<file path="config.mk">
export PLATFORM = ihp-sg13g2
export DESIGN_NAME = rv32_fetch_stage
export DESIGN_NICKNAME = d
export VERILOG_FILES = /design/src/rtl/rv32_pkg.sv /design/src/rtl/rv32_fetch_out_reg.sv /design/src/rtl/rv32_fetch_stage.sv
export SDC_FILE = /design/constraint.sdc
export NUM_CORES = 1
export LEC_CHECK = 0
export BUFFER_PORTS_ARGS = -buffer_cell sg13g2_buf_2
export CORE_MARGIN = 24
export CORE_UTILIZATION = 40
export CTS_CLUSTER_DIAMETER = 150
export DETAILED_ROUTE_END_ITERATION = 8
export PLACE_DENSITY_LB_ADDON = 0.12
export RECOVER_POWER = 100
export SLEW_MARGIN = 30
export SYNTH_ARGS = -nofsm -noshare
export SYNTH_HDL_FRONTEND = slang
export SYNTH_HIERARCHICAL = 1
export SYNTH_SLANG_ARGS = --single-unit
export TNS_END_PERCENT = 5
</file>
<file path="constraint.sdc">
create_clock -name clk -period 1.65 [get_ports clk]
set_input_delay 0.0825 -clock clk [delete_from_list [all_inputs] [get_ports clk]]
set_output_delay 0.0825 -clock clk [all_outputs]
set_load 0.03 [all_outputs]
</file>
<file path="src/rtl/rv32_pkg.sv">
// rtl/rv32_pkg.sv - shared types and helpers for the rv32 fetch stage
package rv32_pkg;

    typedef logic [31:0] rv32_word;

    localparam int unsigned INSTR_BYTES = 4;

    typedef enum logic [1:0] {
        FS_REQ  = 2'd0,
        FS_WAIT = 2'd1,
        FS_HOLD = 2'd2
    } fetch_state_t;

    function automatic rv32_word word_align(input rv32_word addr);
        return {addr[31:2], 2'b00};
    endfunction

endpackage

</file>
<file path="src/rtl/rv32_fetch_out_reg.sv">
// rtl/rv32_fetch_out_reg.sv - valid/ready holding register for the decode-facing instruction
// Flush wins over load and over a same-cycle handshake so a killed instruction never reaches decode.
module rv32_fetch_out_reg
    import rv32_pkg::*;
(
    input  logic        clk,
    input  logic        rst,
    input  logic        i_load,
    input  logic [31:0] i_instr,
    input  logic [31:0] i_pc,
    input  logic        i_flush,
    input  logic        i_ready,
    output logic        o_valid,
    output logic [31:0] o_instr,
    output logic [31:0] o_pc
);

    logic        r_valid;
    rv32_word    r_instr;
    rv32_word    r_pc;

    always_ff @(posedge clk) begin
        if (rst) begin
            r_valid <= 1'b0;
            r_instr <= '0;
            r_pc    <= '0;
        end else if (i_flush) begin
            r_valid <= 1'b0;
        end else if (i_load) begin
            r_valid <= 1'b1;
            r_instr <= i_instr;
            r_pc    <= i_pc;
        end else if (r_valid && i_ready) begin
            r_valid <= 1'b0;
        end
    end

    assign o_valid = r_valid;
    assign o_instr = r_instr;
    assign o_pc    = r_pc;

endmodule

</file>
<file path="src/rtl/rv32_fetch_stage.sv">
// rtl/rv32_fetch_stage.sv - single-outstanding instruction fetch with redirect and wrong-path kill
module rv32_fetch_stage
    import rv32_pkg::*;
#(
    parameter logic [31:0] RESET_PC = 32'h0000_0000
) (
    input  logic        clk,
    input  logic        rst,
    output logic        imem_req_valid,
    input  logic        imem_req_ready,
    output logic [31:0] imem_req_addr,
    input  logic        imem_resp_valid,
    input  logic [31:0] imem_resp_data,
    input  logic        redirect_valid,
    input  logic [31:0] redirect_pc,
    output logic        out_valid,
    input  logic        out_ready,
    output logic [31:0] out_instr,
    output logic [31:0] out_pc,
    output logic        misalign_err
);

    fetch_state_t r_state;
    rv32_word     r_pc;
    rv32_word     r_inflight_pc;
    logic         r_drop;

    logic         w_req_hs;
    logic         w_resp_take;
    logic         w_load;
    logic         w_xfer;
    rv32_word     w_redirect_pc;

    assign imem_req_valid = (r_state == FS_REQ) && !rst;
    assign imem_req_addr  = r_pc;
    assign w_req_hs       = imem_req_valid && imem_req_ready;
    assign w_resp_take    = (r_state == FS_WAIT) && imem_resp_valid;
    assign w_load         = w_resp_take && !r_drop && !redirect_valid;
    assign w_xfer         = out_valid && out_ready;
    assign w_redirect_pc  = word_align(redirect_pc);
    assign misalign_err   = !rst && redirect_valid && (redirect_pc[1:0] != 2'b00);

    // drop marks the single outstanding request as wrong-path; its response is swallowed in WAIT
    always_ff @(posedge clk) begin
        if (rst) begin
            r_state       <= FS_REQ;
            r_pc          <= RESET_PC;
            r_inflight_pc <= '0;
            r_drop        <= 1'b0;
        end else if (redirect_valid) begin
            r_pc <= w_redirect_pc;
            case (r_state)
                FS_REQ: begin
                    if (w_req_hs) begin
                        r_inflight_pc <= r_pc;
                        r_state       <= FS_WAIT;
                        r_drop        <= 1'b1;
                    end
                end
                FS_WAIT: begin
                    if (imem_resp_valid) begin
                        r_state <= FS_REQ;
                        r_drop  <= 1'b0;
                    end else begin
                        r_drop  <= 1'b1;
                    end
                end
                default: begin
                    r_state <= FS_REQ;
                end
            endcase
        end else begin
            case (r_state)
                FS_REQ: begin
                    if (w_req_hs) begin
                        r_inflight_pc <= r_pc;
                        r_state       <= FS_WAIT;
                    end
                end
                FS_WAIT: begin
                    if (w_resp_take) begin
                        if (r_drop) begin
                            r_drop  <= 1'b0;
                            r_state <= FS_REQ;
                        end else begin
                            r_pc    <= r_inflight_pc + INSTR_BYTES;
                            r_state <= FS_HOLD;
                        end
                    end
                end
                FS_HOLD: begin
                    if (w_xfer) begin
                        r_state <= FS_REQ;
                    end
                end
                default: begin
                    r_state <= FS_REQ;
                end
            endcase
        end
    end

    rv32_fetch_out_reg u_out_reg (
        .clk     (clk),
        .rst     (rst),
        .i_load  (w_load),
        .i_instr (imem_resp_data),
        .i_pc    (r_inflight_pc),
        .i_flush (redirect_valid),
        .i_ready (out_ready),
        .o_valid (out_valid),
        .o_instr (out_instr),
        .o_pc    (out_pc)
    );

endmodule
</file>
==> summary by stage, run 1 <==
Outcome
The run finished, with violations left. The final reports fail on max-fanout violations.

Critical path
The worst setup path is captured at a flip-flop. The category of the most critical setup path is flip-flop to flip-flop. The kind of launch point of the worst setup path is a flip-flop. At the worst endpoint, the arrival time is about 1.8 ns. Of all nets on the critical path, the largest fanout is 8. Data on the critical path is required at its endpoint by between 1.5 and 2 ns.

Global route
The first global-routing pass estimated 42600 µm of wire. Summed over all layers, the global routing overflow is 0. The initial antenna violation count was 0.

Across every metal layer, demand over resource in global routing totals around 7.3%. The number of global-route vias before repair is about 6k. The pin count of the biggest net entering global routing is 17.

Routing
After detailed routing, the average wire length per cell comes to between 20 and 25 µm. The detailed-route vias per instance is about 5.0. After detailed routing, the total wire length is 28000 µm. The detailed-route via count is between 5k and 6k.

The first detailed-routing pass took 4 iterations. The DRC violations left is 0. The iteration-0 DRC count of the detailed router is 164. The count of nets left with antenna violations once routing finished came out at 0.

CTS
The total clock sinks is 132. In this run, post-CTS hold repair placed between 60 and 70 buffers. The number of gates resized after CTS is 0. Clock tree synthesis selected as its root buffer the cell buf_8.

TritonCTS built the clock tree. The clock slew at the register clock pins of the worst setup and hold paths is approximately 0.030 ns. The post-CTS setup repair buffer count is 0. No sink is reached through more buffers than the 3 on the longest clock path.

The clock network latency to the later pin of the worst-skew pair is 0.37 ns. Counting the buffers created by CTS gives 49. CTS built an H-tree with a depth of 5.

STA
Across the routed clock network, the largest skew measured is between 0.006 and 0.007 ns. The relative slew slack is between 80% and 90%. The final hold violation count is 0. Timing would allow up to 662 MHz. At the pin with the least slew margin, the transition time is ~0.34 ns. Setup total negative slack on the finished layout was measured at 0 ns. The final max-slew violation count was 0. The final period demand of the worst path is 1.51 ns. The number of setup violations in the final report is 0. The share of the clock period used by the worst path after layout is approximately nine tenths.

Setup repair after global routing left no endpoint under its margin. The max-fanout violation count is 1.

Yosys
The largest area contributor in the netlist is dfrbpq_1. Each instance of the synthesized netlist takes up on average 18.1 µm². Ranked by total cell area, the synthesized netlist is headed by dfrbpq_1, nor2b_1, mux2_1, o21ai_1, nand2_1. The number of instances in the synthesized netlist is 699. The distinct cell type count of the synthesized netlist is 33. During synthesis, Yosys emitted a total of 4 warnings. The mapped cell area is between 10000 and 15000 µm². The sequential share of the synthesized area is 51.0%.

After synthesis the netlist holds a flip-flop and latch count of ~130. In this run the biggest area consumer among cell types represents ~50% of the synthesized area.

Placed design
Including well taps, the total number of placed cells is 1025. The quantity of I/O buffers inserted on ports is between 150 and 200. Once detailed placement completed, the half-perimeter wirelength came to around 22000 µm. At the end of routability-driven placement, the weighted congestion stood at around 0.57. Summing all placed instances gives a cell area of 15100 µm².

Pwr
The power per cell area is approximately 520 nW/µm². In this run switching power makes up 16.6% of total power. The analysis attributes to net switching a power of roughly 1.5 mW.

The leakage power figure is about 940 nW. Internal power comes to 7.61 mW. The worst voltage drop across the vdd grid is 8.03 mV. The total chip power is ~9.1 mW. The register share of total power is about half. Of the total power, combinational logic draws 6.2%. Per report_power, the clock group accounts for approximately 45% of the total.

Layout
The post-route cell area is about 17000 µm². The non-filler instance count after layout is ~1.1k. Compared with the post-synthesis result, the final layout area differs by 37.8%. Cells fill between 50 and 60% of the core in the end.

The share of layout cells above drive strength 1 is 11.5%. The net total in the final layout is roughly 1.2k. 0 antenna diodes ended up in the layout.

Floorplanning
From bottom edge to top edge, the die measures ~230 µm. The initial utilization of the core area, before any placement, comes to between 40% and 50%. The die is between 200 and 250 µm wide. The placeable core region is between 30000 and 40000 µm². The die area is approximately 51000 µm². The site row count is 46. The number of I/O pins is approximately 170. The tap cell instance count is 0.

Flow run
The max-capacitance violation count is 0.

Worst hold path
The tightest min-delay check is of the input pin to flip-flop type.
## per-stage QoR
stage               hold WS, ns  setup WS, ns
floorplan                 0.192         0.354
global placement          0.261         0.196
detailed placement        0.263         0.150
CTS                     0.00791         0.142
global route             0.0203        0.0346
finish                   0.0236         0.139
## cell type report
type	instances	area, µm²
sequential	132	6470
fill	1746	13400
clock buffer	49	1500
inverter	7	38.1
timing repair buffer	312	3030
clock inverter	4	21.8
multi-input combinational	507	5430
tie	132	958
## sequential cells by signal, summed over array words and instances (netlist names)
name and count:
imem_req_addr 32, r_inflight_pc 32, r_drop 1, u_out_reg/o_instr 32, u_out_reg/o_pc 32, u_out_reg/o_valid 1
r_state 2
## kinds of logic after synthesis
group / share of synthesized area, %
multiplexers: 9.88
other: 0.115
AO/OA/AOI/OAI: 7.30
AND/OR/NAND/NOR: 22.4
buffers and inverters: 5.94
flip-flops: 51.0
XOR/XNOR: 3.32
## synth_stat cells
cell	instances
a21o_1	6
a21oi_1	11
a22oi_1	23
and2_1	5
and3_1	4
and3_2	1
and4_1	4
buf_1	19
buf_16	6
buf_2	20
buf_4	2
buf_8	4
dfrbpq_1	132
inv_1	7
mux2_1	69
nand2_1	49
nand2b_1	34
nand3_1	6
nand3b_1	2
nand4_1	7
nor2_1	5
nor2b_1	154
nor2b_2	1
nor3_1	13
nor3_2	1
nor4_1	3
o21ai_1	55
or2_1	23
or3_1	1
or4_1	1
tiehi	2
xnor2_1	16
xor2_1	13
## layer usage
metal	wire length [µm]	track usage, %	share of wire, %	vias to the layer above
Metal1	-	-	-	3201
Metal2	13900	16.7	50	2512
Metal3	13900	12.9	50	27
Metal4	183	0	0.65	0
Metal5	0	0	0	-
## power groups by stage
stage	Sequential, mW	Combinational, mW	Clock [mW]
2_1_floorplan	4.56	0.287	0
3_3_place_gp	4.53	0.484	0
3_5_place_dp	4.53	0.485	0
4_1_cts	4.50	0.584	4.11
5_1_grt	4.50	0.624	4.27
6_report	4.50	0.569	4.06
## worst max-delay path, stage by stage, from the launching register on
cell and delay (ns):
dfrbpq_1 0.22, nand2_1 0.08, or3_1 0.22, nor2_1 0.10
nor2b_2 0.24, buf_4 0.19, buf_1 0.15, mux2_1 0.19
## layout by cell type, fill, tap and decap left out, types with 2 or more instances in the layout
cell,synthesis,final
nor4_1,3,3
nand2b_1,34,34
a22oi_1,23,23
nand4_1,7,7
and3_1,4,4
nand3_1,6,6
xnor2_1,16,16
nor3_1,13,13
dlygate4sd3_1,0,65
buf_4,2,3
nor2b_1,154,154
o21ai_1,55,55
tiehi,2,132
and2_1,5,5
a21oi_1,11,11
dfrbpq_1,132,132
nand2_1,49,49
buf_8,4,34
xor2_1,13,13
buf_16,6,16
nand3b_1,2,2
mux2_1,69,69
a21o_1,6,6
buf_1,19,168
inv_1,7,11
or2_1,23,23
nor2_1,5,5
buf_2,20,75
and4_1,4,4
## path summary, 6_finish.rpt
check / slack (ns) / startpoint / end / depth (start not counted)
min: 0.02 / redirect_pc[20] / imem_req_addr[20]$_SDFFE_PP0P_ / 4
max: 0.14 / r_state[0]$_SDFFE_PP0P_ / u_out_reg/o_instr[26]$_SDFFE_PP0P_ / 7
max reg2reg: 0.14 / r_state[0]$_SDFFE_PP0P_ / u_out_reg/o_instr[26]$_SDFFE_PP0P_ / 7
min reg2reg: 0.29 / imem_req_addr[23]$_SDFFE_PP0P_ / r_inflight_pc[23]$_SDFFE_PP0P_ / 2
No activity file was read; power rests on OpenSTA's default activity.
==> run 2: changes to the inputs <==
--- a/config.mk
+++ b/config.mk
@@ -10,8 +10,9 @@
 export CORE_UTILIZATION = 40
 export CTS_CLUSTER_DIAMETER = 150
 export DETAILED_ROUTE_END_ITERATION = 8
-export PLACE_DENSITY_LB_ADDON = 0.12
+export PLACE_DENSITY = 0.64
 export RECOVER_POWER = 100
+export SETUP_SLACK_MARGIN = 0.15
 export SLEW_MARGIN = 30
 export SYNTH_ARGS = -nofsm -noshare
 export SYNTH_HDL_FRONTEND = slang
==> run 2 against run 1 <==
Against the previous run:
- sequential share of layout area grew 0.077 points
- critical path depth up 1
- the flow still finishes with violations (max-fanout violations)
- via count is 1.4% higher
- core utilization is 0.12 points lower
- routed wire length rose by 0.48%
- critical path type unchanged
==> summary by stage, run 2 (synthesized netlist as in run 1, its figures left out) <==
CTS
The maximum number of buffers from clock root to sink is 3 (unchanged). The total clock buffers created by CTS is 49 (unchanged). The clock slew at the register clock pins of the worst setup and hold paths is 0.03 ns (about the same).

The root buffer cell chosen for the clock tree is buf_8. The number of H-tree branching levels was 5 (unchanged). The clock network latency to the later pin of the worst-skew pair came to 0.37 ns (about the same). The total clock sinks came to 132 (unchanged). TritonCTS built the clock tree.

Global route
The total global routing overflow is 0 (unchanged). The number of global-route vias before repair came to 6359 (+3.4%). The first-pass GRT wire length is 43100 µm (+1.2%). The pin count of the biggest net entering global routing was 17 (unchanged). The all-layer global routing usage came to 7.40% (+0.075 points). The initial antenna violation count is 0 (unchanged).

Floorplanning
The placeable core region is 30900 µm² (unchanged). The tap cell instance count is 0 (unchanged). The number of I/O pins is 169 (unchanged). The site row count came to 46 (unchanged). The die boundary height came to 226 µm (unchanged).

The effective utilization at floorplan was 41.0% (unchanged). The width of the chip is 226 µm (unchanged). The die area is 51100 µm² (unchanged).

Critical path
STA classifies the critical path endpoint as a flip-flop. The buffer and inverter count on the worst path is 3 (+1). The category of the most critical setup path is flip-flop to flip-flop. The cell occurring most often along the worst timing path is buf_8. The critical path goes through nand2_1 > or3_1 > nor2_1 > nor2b_1 > buf_8 > buf_8 > buf_2 > mux2_1. The number of stages on the worst setup path is 8 (+1). The family with the most delay on the worst path is simple AND/OR/NAND/NOR gates. The kind of launch point of the worst setup path is a flip-flop. The depth of the most critical reg-to-reg path is 8 (+1).

The required time at the worst-slack endpoint is 1.90 ns (about the same). The data arrival at the endpoint of the critical path is 1.71 ns (-0.05 ns). The peak per-stage delay on the critical path is 0.23 ns (about the same). The top fanout value on the critical path is 8 (unchanged). The cell type of the slowest stage on the worst timing path is dfrbpq_1.

Placed design
The quantity of I/O buffers inserted on ports is 168 (unchanged). The placer's final routability congestion estimate was 0.561 (-1.4%). The half-perimeter wire length of the detailed placement result is 21500 µm (-1.3%). The worst setup slack before clock tree synthesis is 0.0918 ns (-0.0586 ns).

Pwr
The register share of total power is 49.3% (about the same). The power per cell area is 524 nW/µm² (+0.24%). The leakage power figure came to 949 nW (+0.64%). The cell internal power dissipation came to 7.61 mW (about the same).

The clock network power share was 44.5% (about the same). The share of total power in combinational logic is 6.2% (about the same). The switching power is 1.52 mW (+0.41%).

The net switching share of the total power was 16.6% (+0.064 points). The worst voltage drop across the vdd grid is 14.1 mV (+75%).

STA
The timing-limited maximum frequency was 682 MHz (+3.1%). The max-fanout violation count is 1 (unchanged). Setup repair after global routing could not meet its margin everywhere. The share of the clock period used by the worst path after layout is 88.9% (-2.7 points).

The slew at the pin with the worst max-slew slack is 0.363 ns (+0.0276 ns). The final period demand of the worst path is 1.47 ns (-0.0447 ns). The worst clock skew on the final layout was 0.00538 ns (-0.00103 ns). The final max-slew violation count was 0 (unchanged). The number of setup violations in the final report came to 0 (unchanged).

The relative slew slack is 85.5% (-1.1 points). The final hold violation count is 0 (unchanged). The accumulated negative setup slack came to 0 ns (unchanged). The worst-case hold slack is 0.0300 ns (+0.00645 ns). The least setup slack across all paths after layout is 0.184 ns (+0.0447 ns).

Routing
The total routed wire length on the Metal2 layer was 14300 µm (+2.7%). The first-pass iteration count of the detailed router was 4 (unchanged). The routed wire length on Metal3 is 13600 µm (-2.2%). The final wirelength came to 28100 µm (+0.48%).

The Metal4 wire length was 230 µm (+26%). The iteration-0 DRC count of the detailed router came to 214 (+30%). The average wire length per cell after detail routing is 24.7 µm (+0.92%). The remaining antenna violation count is 0 (unchanged).

The detailed-route via count is 5818 (+1.4%). The DRC violations left is 0 (unchanged). The detailed-route vias per instance came to 5.11 (+1.8%).

Layout
The library cell used most frequently in the layout, excluding fill and tap cells, is buf_1. The net total in the final layout is 1206 (-0.41%). The area overhead of the layout relative to synthesis is 37.5%.

In the layout the commonest cells are buf_1, nor2b_1, dfrbpq_1, tiehi, buf_2. The antenna diode count is 0 (unchanged). The total area of multi-input combinational cells was 5430 µm² (about the same). The share of layout cells above drive strength 1 was 11.4% (-0.038 points).

The sequential cell area in the final layout is 6470 µm² (unchanged). The number of fillers in the final layout is 1731 (-0.86%).

Outcome
The flow ran to the end, but the final reports show violations. The checks that failed: max-fanout violations.

Flow run
The max-capacitance violation count is 0 (unchanged).

Worst hold path
The number of cells on the worst hold path is 4 (unchanged). In this run the worst hold path is classified as input pin to flip-flop.
## run 2: per-layer routing
| layer | vias to the layer above | share of wire [%] | global-route usage (%) |
|---|---|---|---|
| Metal1 | 3186 | - | - |
| Metal3 | 61 | 48 | 13.0 |
| Metal4 | 10 | 0.82 | 0 |
| Metal2 | 2561 | 51 | 17.0 |
| Metal5 | - | 0.078 | 0 |
## run 2: area by class of cell
type / instances / share of cell area, %
Sequential cell: 132 / 37.1
Multi-Input combinational cell: 507 / 31.2
Timing Repair Buffer: 307 / 17.2
Clock buffer: 49 / 8.64
Tie cell: 132 / 5.50
Inverter: 7 / 0.219
Clock inverter: 4 / 0.125
## run 2: metrics by stage
step	cell area, µm²	total power [mW]	std cells	util, %
after floorplan	13600	4.85	829	-
after global placement	15000	5.01	1019	48.6
after detailed placement	15000	5.01	1019	48.6
after CTS	17600	9.19	1137	57.0
after global routing	17400	9.41	1138	56.4
final	17400	9.12	1138	56.4
## run 2: worst paths after layout
check | from | to | slack, ns
setup reg to reg | r_state[0]$_SDFFE_PP0P_ | u_out_reg/o_pc[17]$_SDFFE_PP0P_ | 0.18
setup / recovery | r_state[0]$_SDFFE_PP0P_ | u_out_reg/o_pc[17]$_SDFFE_PP0P_ | 0.18
hold / removal | redirect_pc[24] | imem_req_addr[24]$_SDFFE_PP0P_ | 0.03
hold reg to reg | imem_req_addr[20]$_SDFFE_PP0P_ | r_inflight_pc[20]$_SDFFE_PP0P_ | 0.29
## run 2: worst register-to-register path: cells and delay by family (launching register included)
kind,cells,stage delay (ns)
DFF,1,0.23
and+or+nand+nor,4,0.55
muxes,1,0.19
buffers and inverters,3,0.37
## run 2: power groups by stage
stage               clock network [mW]  registers, mW  logic [mW]
floorplan                            0           4.56       0.287
global placement                     0           4.53       0.481
detailed placement                   0           4.53       0.481
CTS                               4.12           4.50       0.577
global route                      4.29           4.50       0.622
finish                            4.06           4.50       0.568
## run 2: what timing repair did
action,4_1_cts,5_1_grt
gates resized for setup,0,1
setup buffers,2,0
hold endpoints to repair,60,1
endpoints found under the setup margin,34,37
hold buffers,63,1
